**src/rtl/btn_cond_pkg.sv**
```systemverilog
// Shared defaults and counter-width helper for the button-conditioning front end.
package btn_cond_pkg;

  localparam int unsigned DEB_CYCLES_DEF  = 4;
  localparam int unsigned HOLD_CYCLES_DEF = 100;

  // Bits needed to hold values 0..max_val, never less than one bit.
  function automatic int unsigned cnt_width(input int unsigned max_val);
    return (max_val < 1) ? 1 : $clog2(max_val + 1);
  endfunction

endpackage

```
**src/rtl/btn_chan.sv**
```systemverilog
// One button channel: two-flop synchroniser, debounce counter and long-hold detector.
module btn_chan
  import btn_cond_pkg::*;
#(
  parameter int unsigned DEB_CYCLES  = DEB_CYCLES_DEF,
  parameter int unsigned HOLD_CYCLES = HOLD_CYCLES_DEF
) (
  input  logic clk,
  input  logic rst,
  input  logic raw,
  output logic level,
  output logic press,
  output logic rel,
  output logic hold
);

  localparam int unsigned DW = cnt_width(DEB_CYCLES);
  localparam int unsigned HW = cnt_width(HOLD_CYCLES);
  localparam logic [DW-1:0] DebLast = DW'(DEB_CYCLES - 1);
  localparam logic [HW-1:0] HoldMax = HW'(HOLD_CYCLES);
  localparam logic [HW-1:0] HoldLast = HW'(HOLD_CYCLES - 1);

  logic          s1_q, s2_q;
  logic          level_q, level_d;
  logic [DW-1:0] dcnt_q, dcnt_d;
  logic [HW-1:0] hcnt_q, hcnt_d;
  logic          press_q, press_d;
  logic          rel_q, rel_d;
  logic          hold_q, hold_d;

  always_ff @(posedge clk or posedge rst) begin
    if (rst) begin
      s1_q    <= 1'b0;
      s2_q    <= 1'b0;
      level_q <= 1'b0;
      dcnt_q  <= '0;
      hcnt_q  <= '0;
      press_q <= 1'b0;
      rel_q   <= 1'b0;
      hold_q  <= 1'b0;
    end else begin
      s1_q    <= raw;
      s2_q    <= s1_q;
      level_q <= level_d;
      dcnt_q  <= dcnt_d;
      hcnt_q  <= hcnt_d;
      press_q <= press_d;
      rel_q   <= rel_d;
      hold_q  <= hold_d;
    end
  end

  // Debounce: any return of s2 to the current level discards accumulated credit.
  always_comb begin
    level_d = level_q;
    dcnt_d  = dcnt_q;
    press_d = 1'b0;
    rel_d   = 1'b0;
    if (s2_q == level_q) begin
      dcnt_d = '0;
    end else if (dcnt_q == DebLast) begin
      level_d = s2_q;
      dcnt_d  = '0;
      press_d = s2_q;
      rel_d   = ~s2_q;
    end else begin
      dcnt_d = dcnt_q + 1'b1;
    end
  end

  // Hold: saturating counter so the pulse fires once per accepted press.
  always_comb begin
    hcnt_d = hcnt_q;
    hold_d = 1'b0;
    if (!level_q) begin
      hcnt_d = '0;
    end else if (hcnt_q < HoldMax) begin
      hcnt_d = hcnt_q + 1'b1;
      hold_d = (hcnt_q == HoldLast);
    end
  end

  assign level = level_q;
  assign press = press_q;
  assign rel   = rel_q;
  assign hold  = hold_q;

endmodule

```
**src/rtl/btn_cond.sv**
```systemverilog
// Button-conditioning front end: N_BTN independent debounced channels with
// press, release and long-hold pulses, all registered.
module btn_cond
  import btn_cond_pkg::*;
#(
  parameter int unsigned N_BTN       = 2,
  parameter int unsigned DEB_CYCLES  = DEB_CYCLES_DEF,
  parameter int unsigned HOLD_CYCLES = HOLD_CYCLES_DEF
) (
  input  logic             clk,
  input  logic             rst,
  input  logic [N_BTN-1:0] btn_raw,
  output logic [N_BTN-1:0] btn_level,
  output logic [N_BTN-1:0] btn_press,
  output logic [N_BTN-1:0] btn_release,
  output logic [N_BTN-1:0] btn_hold
);

  for (genvar g = 0; g < N_BTN; g++) begin : gen_chan
    btn_chan #(
      .DEB_CYCLES (DEB_CYCLES),
      .HOLD_CYCLES(HOLD_CYCLES)
    ) u_chan (
      .clk  (clk),
      .rst  (rst),
      .raw  (btn_raw[g]),
      .level(btn_level[g]),
      .press(btn_press[g]),
      .rel  (btn_release[g]),
      .hold (btn_hold[g])
    );
  end

endmodule
```
**config.mk**
```make
export PLATFORM = ihp-sg13g2
export DESIGN_NAME = btn_cond
export DESIGN_NICKNAME = d
export VERILOG_FILES = /design/src/rtl/btn_cond_pkg.sv /design/src/rtl/btn_chan.sv /design/src/rtl/btn_cond.sv
export SDC_FILE = /design/constraint.sdc
export NUM_CORES = 1
export LEC_CHECK = 0
export ABC_AREA = 1
export BUFFER_PORTS_ARGS = -buffer_cell sg13g2_buf_2
export CAP_MARGIN = 30
export CORE_MARGIN = 24
export CORE_UTILIZATION = 57
export DETAILED_ROUTE_END_ITERATION = 6
export PLACE_DENSITY_LB_ADDON = 0.2
export REMOVE_ABC_BUFFERS = 1
export SYNTH_ARGS = -nofsm -noshare
export SYNTH_HDL_FRONTEND = slang
export SYNTH_SLANG_ARGS = --single-unit
```
**constraint.sdc**
```tcl
create_clock -name clk -period 1.1 [get_ports clk]
set_input_delay 0.055 -clock clk [delete_from_list [all_inputs] [get_ports clk]]
set_output_delay 0.055 -clock clk [all_outputs]
set_load 0.1 [all_outputs]
```
### Word level (Yosys, flattened, before mapping)

Index checks and enable logic that the tools add are counted.

* add/subtract/negate cells: 4
* multiply operators: 0
* div/mod/pow operators: 0
* magnitude comparators: 2
* equal/unequal tests: 8
* shift-type cells: 0
* mux-type cells: 20
* bitwise logic cells: 4
* reduce and logical (&&, ||, !) cells: 2

Operators with widths (number)
* $mux 7: 4
* $add 7x1->7 const B: 2
* $eq 7x7->1 const B: 2
* $lt 7x7->1 const B: 2
* $mux 1: 12
* $mux 3: 4
* $add 3x1->3 const B: 2
* $eq 3x2->1 const B: 2
* $ne 2x2->1 const B: 2
* $not 1->1: 4
* $reduce_and 2->1: 2
* $eq 1x1->1: 2

* bits in registers: 32
* bits in latches: 0
* bits in writable memories: 0
* ROM bits: 0
* output and inout bits: 8
* logic and storage cells: 56
* memories: 0

### Depth between registers and ports, before layout

Gate-level depths: netlist (run 1).

* depth in word-level cells: 3
* depth in mapped cells: 7
* gate-level depth less buffers: 6

### By module

From an unflattened synthesis (run 1), not the netlist that was laid out.

* cells, all modules: 146
* area total of the unflattened synthesis: 2591.0 um2

By module, submodules not included
* btn_chan: instances 2, cells an instance 73, area each 1295.5 um2, seq. area each 783.8 um2

### Worst setup path after synthesis (run 1)

Ideal clock, no wire load.

* path kind: register -> register
* from: reg gen_chan[1].u_chan.level_q
* to: reg gen_chan[1].u_chan.hcnt_q[1]
* setup time: 120 ps
* arrival time: 731 ps
* data required time: 980 ps
* slack: 249 ps
* cell stages (with the launch flop): 8
* cells stage by stage: dfrbpq_1 > buf_16 > nand3_1 > nor2_2 > inv_4 > nand3_1 > nand2_1 > nor2_1

* word-level cells in the longest chain between the ends: 1
* elaborated cells on any way between the ends: 2

Ends and longest elaborated chain
* start, declared: line btn_chan.sv:24 `logic level_q, level_d;`
* start signal, assigned: line btn_chan.sv:44 `level_q <= level_d;`
* $ne 2x2->1 (no line) / $mux 7 (equally long branches)
* end signal, assigned: line btn_chan.sv:46 `hcnt_q <= hcnt_d;`
* end, declared: line btn_chan.sv:26 `logic [HW-1:0] hcnt_q, hcnt_d;`

Parallel ways exist; a longest one is shown, timed or not.
A chain may end at the register's enable or synchronous reset.

### Worst setup path in the final report (run 1)

* from: reg gen_chan[0].u_chan.level_q
* to: reg gen_chan[0].u_chan.hcnt_q[0]

* word-level cells in the longest chain between the ends: 1
* elaborated cells on any way between the ends: 2

Ends and longest elaborated chain (line)
* start, declared: btn_chan.sv:24
* start signal, assigned: btn_chan.sv:44
* $ne 2x2->1 (no line) / $mux 7 (equally long branches)
* end signal, assigned: btn_chan.sv:46
* end, declared: btn_chan.sv:26

Parallel ways exist; a longest one is shown, timed or not.

==> flow_summary_export.csv, run 1 <==
group,metric,value,unit
setup_path,endpoint_kind,"flop",
setup_path,cpMaxStageDelayCell,"dfrbpq_1",
logic_synthesis,netlist_area,2480,sq um
setup_path,critPathKind,"flop to flop",
floorplanning,die_height,114,um
detailed_routing,dr_total_vias,932,
detailed_routing,first_pass_iters,4,
finish,final_layout_size_suffix_gt1_share,16.3,%
grt,grt_usage,3.89,%
floorplanning,num_tap_cells,0,
setup_path,worstPathArrival,1040,ps
clock_tree,clock_sinks,32,
clock_tree,clkTransAtPathRegs,50,ps
logic_synthesis,ys_top_cells_by_area,"dfrbpq_1 (63%), nand2_1 (6.1%), inv_1 (5.3%)",
sta,worst_pin_slew,226,ps
detailed_routing,antenna_left,0,
sta,timing.final.crit_period,932,ps
sta,hold_ws,110,ps
sta,fin_tns_setup,0,ps
floorplanning,initial_core_util,62.3,%
sta,setup_violations,0,
logic_synthesis,yosysTopAreaCell,"dfrbpq_1",
finish,area.growth.synth_to_final,6.66,%
detailed_routing,initialDrtViolationCount,40,
logic_synthesis,yosys_register_bits,32,
finish,fill_cells,187,
logic_synthesis,synth_top_area_share,63.3,%
place,gp_congestion,0.457,
logic_synthesis,avgSynthCellArea,17.5,sq um
grt,grt_max_degree,9,
floorplanning,core_area,3980,sq um
setup_path,crit_required,1210,ps
floorplanning,row_count,16,
job,drv_cap,0,
clock_tree,tritoncts,"built",
clock_tree,clk_latency,230,ps
grt,grt_pass1_wl,5340,um
power,vdd_drop_max,18400,uV
grt,antenna_found_initial,0,
place,dpl.cell_count,149,
detailed_routing,wire_per_inst,20.2,um
setup_path,worstPathMaxFanout,6,
clock_tree,ctsHtreeMaxLevel,3,
setup_path,crit_start,"gen_chan[0].u_chan.level$_DFFE_PP0P_",
floorplanning,pin_count,12,
power,powerDensity,1060,nW/um^2
sta,worst_slack,168,ps
detailed_routing,drc_errors,0,
sta,hold_violations,0,
clock_tree,cts_root_buffer,"buf_2",
finish,diodes,0,
setup_path,path_cells,"nand3_1 -> nor2_1 -> inv_1 -> nand2_1 -> nor2b_1",
outcome,status,"finished, final reports clean",
setup_path,timing.rr.start,"gen_chan[0].u_chan.level$_DFFE_PP0P_",
sta,rsz0062_at_grt,"false",
power,leakagePower,0.0970,uW
power,total_power,2810,uW
sta,fmax,1.07,GHz
place,io_buffers,11,
logic_synthesis,yosysWarnings,1,
place,dp_hpwl,2370,um
floorplanning,die_area,13000,sq um
finish,nets,166,
setup_path,cpPeakStageDelay,240,ps
detailed_routing,via_per_inst,5.83,
logic_synthesis,ys_seq_area_share,63.3,%
sta,drv_fanout,0,
setup_path,cp-start-kind,"flop",
sta,relSlewSlack,91.0,%
clock_tree,clock_path_buffers,2,
grt,grt_pass1_vias,868,
sta,finalClockSkew,6.91,ps
sta,period_share,84.8,%
detailed_routing,wl,3230,um
finish,final_cells,160,
worst_hold_path,hp-class,"input pin to async pin",
logic_synthesis,yosysUniqueCellTypes,18,
floorplanning,die_x,114,um
grt,gr-total-overflow,0,
sta,maxSlewViolCount,0,
logic_synthesis,synthCells,142,
clock_tree,numCtsBuffers,9,
place,dp_slack,187,ps
==> critical path: cells and delay by family, from the launching register on <==
kind          cells  cell delay (ps)
simple gates      4              440
flops             1              240
buf+inv           1              120
==> worst paths after layout <==
path | slack, ps | end | cells after the start
max | 170 | gen_chan[0].u_chan.hcnt_q[0]$_DFFE_PP0P_ | 5
min | 110 | gen_chan[0].u_chan.hcnt_q[6]$_DFFE_PP0P_ | 2
max reg2reg | 170 | gen_chan[0].u_chan.hcnt_q[0]$_DFFE_PP0P_ | 5
min reg2reg | 200 | gen_chan[1].u_chan.s2_q$_DFF_PP0_ | 0
max in group asynchronous | 690 | gen_chan[0].u_chan.hcnt_q[0]$_DFFE_PP0P_ | 3
min in group clk | 200 | gen_chan[1].u_chan.s2_q$_DFF_PP0_ | 0
==> placed cells by master (no fill, tap or decap) <==
cell and instances:
nor2b_1 1, nand2_1 21, xnor2_1 2, nand2b_1 1, nor3_1 12, dlygate4sd3_1 2, a21oi_1 11, inv_1 24
buf_2 21, buf_8 1, o21ai_1 4, nand4_1 2, nor3_2 2, nand3_1 8, nor2_1 9, a22oi_1 1
inv_4 1, nor2_2 1, buf_1 4, dfrbpq_1 32
==> Yosys cell counts <==
library cell / instances
dfrbpq_1: 32
inv_1: 24
nand2_1: 21
nor3_1: 12
a21oi_1: 11
buf_1: 9
nor2_1: 9
nand3_1: 8
o21ai_1: 4
nand4_1: 2
nor3_2: 2
xnor2_1: 2
a22oi_1: 1
buf_16: 1
inv_4: 1
nand2b_1: 1
nor2_2: 1
nor2b_1: 1
==> timing repair <==
| action | in CTS | in global routing |
|---|---|---|
| hold endpoints to repair | 2 | 0 |
| resized for setup | 0 | 0 |
| setup buffers | 0 | 0 |
| hold buffers | 2 | 0 |
==> area by class of cell <==
| cell class | count | area [sq um] | share of cell area, % |
|---|---|---|---|
| sequential | 32 | 1570 | 59.3 |
| multi-input combinational | 75 | 659 | 24.9 |
| timing repair buffer | 19 | 194 | 7.34 |
| inverter | 25 | 142 | 5.35 |
| clock buffer | 9 | 81.6 | 3.09 |
==> stage by stage <==
step	util (%)	instance area [sq um]
floorplan	-	2370
global placement	63.6	2530
detailed placement	63.6	2530
CTS	66.5	2640
global route	66.5	2640
finish	66.5	2640
==> state kept, by name, indices dropped and copies added, names as in the netlist <==
register	count
gen_chan.u_chan.rel	2
gen_chan.u_chan.level	2
gen_chan.u_chan.hcnt_q	14
gen_chan.u_chan.press	2
gen_chan.u_chan.s1_q	2
gen_chan.u_chan.s2_q	2
gen_chan.u_chan.hold	2
gen_chan.u_chan.dcnt_q	6
==> power breakdown <==
group / switching (uW) / internal, uW
clock network: 242 / 160
registers: 92.1 / 1820
logic: 350 / 144
total: 684 / 2120
==> routing by layer <==
metal	share of wire [%]	vias to the layer above	wire [um]	GRT usage [%]
Metal1	-	506	-	-
Metal2	57	402	1840	11.1
Metal3	40	24	1290	5.22
Metal4	3.2	0	104	0
Metal5	0	-	0	0
==> logic make-up after synthesis <==
kind of cell / Yosys count / share of synthesized area [%]
AOI/OAI and AO/OA: 16 / 5.93
xor gates and xnor gates: 2 / 1.17
buffers and inverters: 35 / 10.2
DFF: 32 / 63.3
and+or+nand+nor: 57 / 19.5
Power figures use the tool's default switching activity.
==> inputs of run 2 (changes only) <==
==> constraint.sdc (replaced) <==
create_clock -name clk -period 0.9 [get_ports clk]
set_input_delay 0.045 -clock clk [delete_from_list [all_inputs] [get_ports clk]]
set_output_delay 0.045 -clock clk [all_outputs]
set_load 0.1 [all_outputs]
==> flow_summary_export.csv, run 2 (synthesis results as in run 1) <==
group,metric,value,unit
clock_tree,tritoncts,"built",
finish,layout.cells.most_common,"dfrbpq_1",
power,leakagePower,0.0919,uW
finish,final_cells,168,
place,io_buffers,11,
detailed_routing,wl_metal2,1960,um
floorplanning,die_height,114,um
setup_path,worstPathArrival,960,ps
detailed_routing,via_per_inst,5.55,
detailed_routing,initialDrtViolationCount,62,
sta,hold_violations,0,
finish,nets,174,
finish,reg_top3,"gen_chan.u_chan.hcnt_q (14), gen_chan.u_chan.dcnt_q (6)",
sta,timing.final.crit_period,850,ps
sta,maxSlewViolCount,0,
finish,layout_common_cells,"dfrbpq_1 (32), inv_1 (23), nand2_1 (21)",
sta,drv_fanout,0,
floorplanning,die_x,114,um
finish,top_register,"gen_chan.u_chan.hcnt_q",
setup_path,critical-path-top-delay-family,"simple AND/OR/NAND/NOR gates",
setup_path,cp-start-kind,"flop",
setup_path,crit_required,1010,ps
floorplanning,num_tap_cells,0,
sta,period_share,94.4,%
setup_path,critPathKind,"flop to flop",
power,p_clk_share,13.7,%
finish,area.growth.synth_to_final,10.2,%
sta,relSlewSlack,91.3,%
power,pwr-share-seq,65.7,%
power,p_comb_share,20.5,%
power,powerDensity,1280,nW/um^2
power,internal-power,2670,uW
detailed_routing,wl,3290,um
grt,grt_pass1_vias,924,
finish,final_util,68.7,%
grt,grt_pass1_wl,5220,um
clock_tree,cts_root_buffer,"buf_2",
setup_path,path_cells,"nand3_1 -> nor2_1 -> inv_2 -> nand3_1 -> nand2_1 -> nor2_1",
floorplanning,initial_core_util,62.3,%
clock_tree,clock_path_buffers,2,
detailed_routing,route.metal4.wl,42,um
power,p_switching,838,uW
sta,fmax,1.18,GHz
clock_tree,clkTransAtPathRegs,50,ps
setup_path,endpoint_kind,"flop",
place,dp_slack,34.8,ps
floorplanning,core_area,3980,sq um
power,vdd_drop_max,14200,uV
sta,worst_slack,50.0,ps
detailed_routing,antenna_left,0,
floorplanning,pin_count,12,
power,switching_share,23.9,%
floorplanning,die_area,13000,sq um
finish,final_layout_size_suffix_gt1_share,17.9,%
setup_path,cpPeakStageDelay,200,ps
clock_tree,clock_sinks,32,
sta,setup_violations,0,
detailed_routing,drc_errors,0,
place,dpl.cell_count,153,
finish,diodes,0,
job,drv_cap,0,
sta,worst_pin_slew,217,ps
clock_tree,clk_latency,230,ps
outcome,status,"finished, final reports clean",
grt,antenna_found_initial,0,
setup_path,cpMaxStageDelayCell,"dfrbpq_1",
finish,largest_reg_flops,14,
grt,grt_max_degree,9,
setup_path,crit_buf_inv,1,
sta,finalClockSkew,3.71,ps
worst_hold_path,hp-class,"input pin to async pin",
setup_path,worstPathMaxFanout,6,
detailed_routing,dr_total_vias,933,
grt,gr-total-overflow,0,
grt,grt_usage,3.83,%
power,total_power,3500,uW
clock_tree,numCtsBuffers,9,
detailed_routing,wire_per_inst,19.6,um
detailed_routing,first_pass_iters,4,
floorplanning,row_count,16,
detailed_routing,wl_metal3,1290,um
clock_tree,ctsHtreeMaxLevel,3,
place,gp_congestion,0.457,
place,dp_hpwl,2450,um
## run 2: cell count changes in the layout (fill, tap and decap cells not counted), sizes merged
| cell | change |
|---|---|
| buf | +8 |
## run 2: final cells by class
type / instances / area, sq um
multi-input combinational: 75 / 673
fill: 187 / 1250
clock buffer: 9 / 81.6
timing repair buffer: 27 / 265
inverter: 25 / 143
sequential: 32 / 1570
## run 2: stage by stage
| step | hold slack (ps) | area (sq um) | TNS [ps] |
|---|---|---|---|
| finish | 146 | 2730 | 0 |
| global route | 153 | 2730 | -5.73 |
| CTS | 138 | 2670 | 0 |
| detailed placement | 137 | 2540 | 0 |
| global placement | 137 | 2540 | 0 |
| floorplan | 77.2 | 2370 | -3740 |
## run 2: layer usage
metal | global-route usage [%] | share of wire, %
Metal3 | 5.19 | 39
Metal2 | 10.7 | 60
Metal5 | 0 | 0
Metal4 | 0.186 | 1.3
## run 2: timing repair
| item | 4_1_cts | 5_1_grt |
|---|---|---|
| hold buffers | 2 | 0 |
| hold endpoints to repair | 2 | 0 |
| resized for setup | 3 | 6 |
| setup buffers | 0 | 4 |
| pin swaps | 0 | 4 |
| endpoints found under the setup margin | 1 | 9 |
## run 2: power groups by stage
stage | sequential (uW) | combinational, uW | clock (uW)
after floorplan | 2540 | 264 | 0
after global placement | 2320 | 641 | 0
after detailed placement | 2330 | 654 | 0
after CTS | 2300 | 702 | 501
after global routing | 2320 | 789 | 547
final | 2300 | 719 | 481
## run 2: worst register-to-register path, stage by stage, from the launching register on
cell and delay, ps:
dfrbpq_1 200, nand3_1 120, nor2_1 130, inv_2 80, nand3_1 80, nand2_1 60
nor2_1 50
## run 2: final timing paths
kind / startpoint / endpoint / slack [ps] / depth (start not counted)
min in group clk: gen_chan[0].u_chan.s1_q$_DFF_PP0_ / gen_chan[0].u_chan.s2_q$_DFF_PP0_ / 190 / 0
max in group asynchronous: rst / gen_chan[0].u_chan.hcnt_q[3]$_DFFE_PP0P_ / 470 / 3
worst min register to register: gen_chan[0].u_chan.s1_q$_DFF_PP0_ / gen_chan[0].u_chan.s2_q$_DFF_PP0_ / 190 / 0
worst max register to register: gen_chan[0].u_chan.hcnt_q[5]$_DFFE_PP0P_ / gen_chan[0].u_chan.hcnt_q[2]$_DFFE_PP0P_ / 50 / 6
worst max-delay path: gen_chan[0].u_chan.hcnt_q[5]$_DFFE_PP0P_ / gen_chan[0].u_chan.hcnt_q[2]$_DFFE_PP0P_ / 50 / 6
worst min-delay path: rst / gen_chan[0].u_chan.dcnt_q[0]$_DFF_PP0_ / 150 / 2
==> inputs of run 3 (changes only) <==
==> constraint.sdc (replaced) <==
create_clock -name clk -period 0.9 [get_ports clk]
set_input_delay 0.09 -clock clk [delete_from_list [all_inputs] [get_ports clk]]
set_output_delay 0.09 -clock clk [all_outputs]
set_load 0.1 [all_outputs]
==> flow_summary_export.csv, run 3 (synthesis results as in run 1) <==
group,metric,value,unit
outcome,status,"finished, final reports clean",
detailed_routing,drc_errors,0,
setup_path,cp_common_cell,"nand3_1",
grt,grt_max_degree,9,
setup_path,critPathKind,"flop to flop",
detailed_routing,dr_total_vias,962,
detailed_routing,wl_metal3,1290,um
clock_tree,tritoncts,"built",
clock_tree,clk_latency,230,ps
sta,hold_ws,168,ps
clock_tree,clkTransAtPathRegs,50,ps
detailed_routing,via_per_inst,5.76,
finish,area.growth.synth_to_final,11.1,%
finish,fill_cells,189,
sta,finalClockSkew,5.36,ps
sta,drv_fanout,0,
finish,diodes,0,
sta,worst_pin_slew,216,ps
clock_tree,numCtsBuffers,9,
grt,grt_pass1_vias,899,
floorplanning,die_x,114,um
grt,grt_usage,3.90,%
sta,relSlewSlack,91.4,%
finish,reg_top3,"gen_chan.u_chan.hcnt_q (14), gen_chan.u_chan.dcnt_q (6)",
clock_tree,clock_path_buffers,2,
floorplanning,row_count,16,
finish,final_layout_size_suffix_gt1_share,21.0,%
power,powerDensity,1300,nW/um^2
sta,maxSlewViolCount,0,
setup_path,path_cells,"nand3_1 -> nor2_2 -> inv_4 -> nand3_1 -> nand2_1 -> nor2_1",
detailed_routing,wl_metal2,1930,um
floorplanning,core_area,3980,sq um
place,gp_congestion,0.459,
finish,nets,173,
setup_path,worstPathArrival,960,ps
setup_path,cpMaxStageDelayCell,"dfrbpq_2",
grt,gr-total-overflow,0,
floorplanning,pin_count,12,
detailed_routing,first_pass_iters,4,
finish,top_register,"gen_chan.u_chan.hcnt_q",
job,drv_cap,0,
floorplanning,die_area,13000,sq um
power,leakagePower,0.0906,uW
finish,largest_reg_flops,14,
grt,grt_pass1_wl,5330,um
grt,antenna_found_initial,0,
sta,fmax,1.18,GHz
worst_hold_path,hp-class,"input pin to async pin",
place,placed_area,2540,sq um
setup_path,crit_required,1010,ps
floorplanning,initial_core_util,62.3,%
setup_path,critical-path-top-delay-family,"simple AND/OR/NAND/NOR gates",
floorplanning,die_height,114,um
detailed_routing,initialDrtViolationCount,43,
finish,final_cell_area,2750,sq um
floorplanning,num_tap_cells,0,
sta,hold_violations,0,
place,dp_hpwl,2520,um
sta,fin_tns_setup,0,ps
setup_path,worstPathMaxFanout,6,
detailed_routing,wl,3400,um
detailed_routing,route.metal4.wl,176,um
detailed_routing,wire_per_inst,20.3,um
power,vdd_drop_max,17000,uV
sta,setup_violations,0,
detailed_routing,antenna_left,0,
setup_path,crit_buf_inv,1,
finish,layout.cells.most_common,"dfrbpq_1",
place,io_buffers,11,
setup_path,endpoint_kind,"flop",
clock_tree,ctsHtreeMaxLevel,3,
setup_path,cpPeakStageDelay,210,ps
sta,timing.final.crit_period,848,ps
clock_tree,cts_root_buffer,"buf_2",
clock_tree,clock_sinks,32,
finish,layout_common_cells,"dfrbpq_1 (30), inv_1 (23), buf_2 (21)",
sta,period_share,94.3,%
setup_path,cp-start-kind,"flop",
run 3: path summary, 6_finish.rpt:
path / to / startpoint / cells past startpoint / slack (ps)
max: gen_chan[1].u_chan.hcnt_q[1]$_DFFE_PP0P_ / gen_chan[1].u_chan.level$_DFFE_PP0P_ / 6 / 50
min: gen_chan[0].u_chan.s1_q$_DFF_PP0_ / rst / 2 / 170
max reg2reg: gen_chan[1].u_chan.hcnt_q[1]$_DFFE_PP0P_ / gen_chan[1].u_chan.level$_DFFE_PP0P_ / 6 / 50
min reg2reg: gen_chan[0].u_chan.s2_q$_DFF_PP0_ / gen_chan[0].u_chan.s1_q$_DFF_PP0_ / 0 / 200
max in group asynchronous: gen_chan[0].u_chan.hcnt_q[2]$_DFFE_PP0P_ / rst / 3 / 470
min in group clk: gen_chan[0].u_chan.s2_q$_DFF_PP0_ / gen_chan[0].u_chan.s1_q$_DFF_PP0_ / 0 / 200
run 3: report_power, final:
group	total [uW]	internal, uW	switching [uW]
registers	2310	2230	82.3
logic	780	296	485
clock network	487	195	291
run 3: area by class of cell:
class                           instances  area [sq um]  share of cell area [%]
Timing Repair Buffer                   26           285                    10.3
Sequential cell                        32          1570                    57.0
Multi-Input combinational cell         75           673                    24.4
Inverter                               25           143                    5.20
Clock buffer                            9          81.6                    2.96
run 3: worst register-to-register path: stages, from the launching register on:
cell	delay, ps
dfrbpq_2	210
nand3_1	170
nor2_2	140
inv_4	60
nand3_1	50
nand2_1	50
nor2_1	50
run 3: what timing repair did:
action / in CTS / in global routing
gates resized for setup: 5 / 10
pin swaps: 0 / 2
endpoints found under the hold margin: 2 / 0
setup buffers: 0 / 3
endpoints found under the setup margin: 2 / 10
hold buffers: 2 / 0
run 3: per-layer routing:
| layer | share of wire (%) | GRT usage [%] | up-vias |
|---|---|---|---|
| Metal3 | 38 | 5.56 | 37 |
| Metal1 | - | - | 519 |
| Metal4 | 5.2 | 0.297 | 0 |
| Metal2 | 57 | 10.4 | 406 |
| Metal5 | 0 | 0 | - |
run 3: stage by stage:
stage               setup WS, ps  power [uW]  std cells  utilization [%]
finish                      51.7        3570        167             69.3
global route               -21.0        3740        167             69.3
CTS                         10.0        3520        164             67.4
detailed placement          27.5        3000        153             64.0
global placement            86.4        2970        153             64.0
floorplan                   -343        2810        132                -
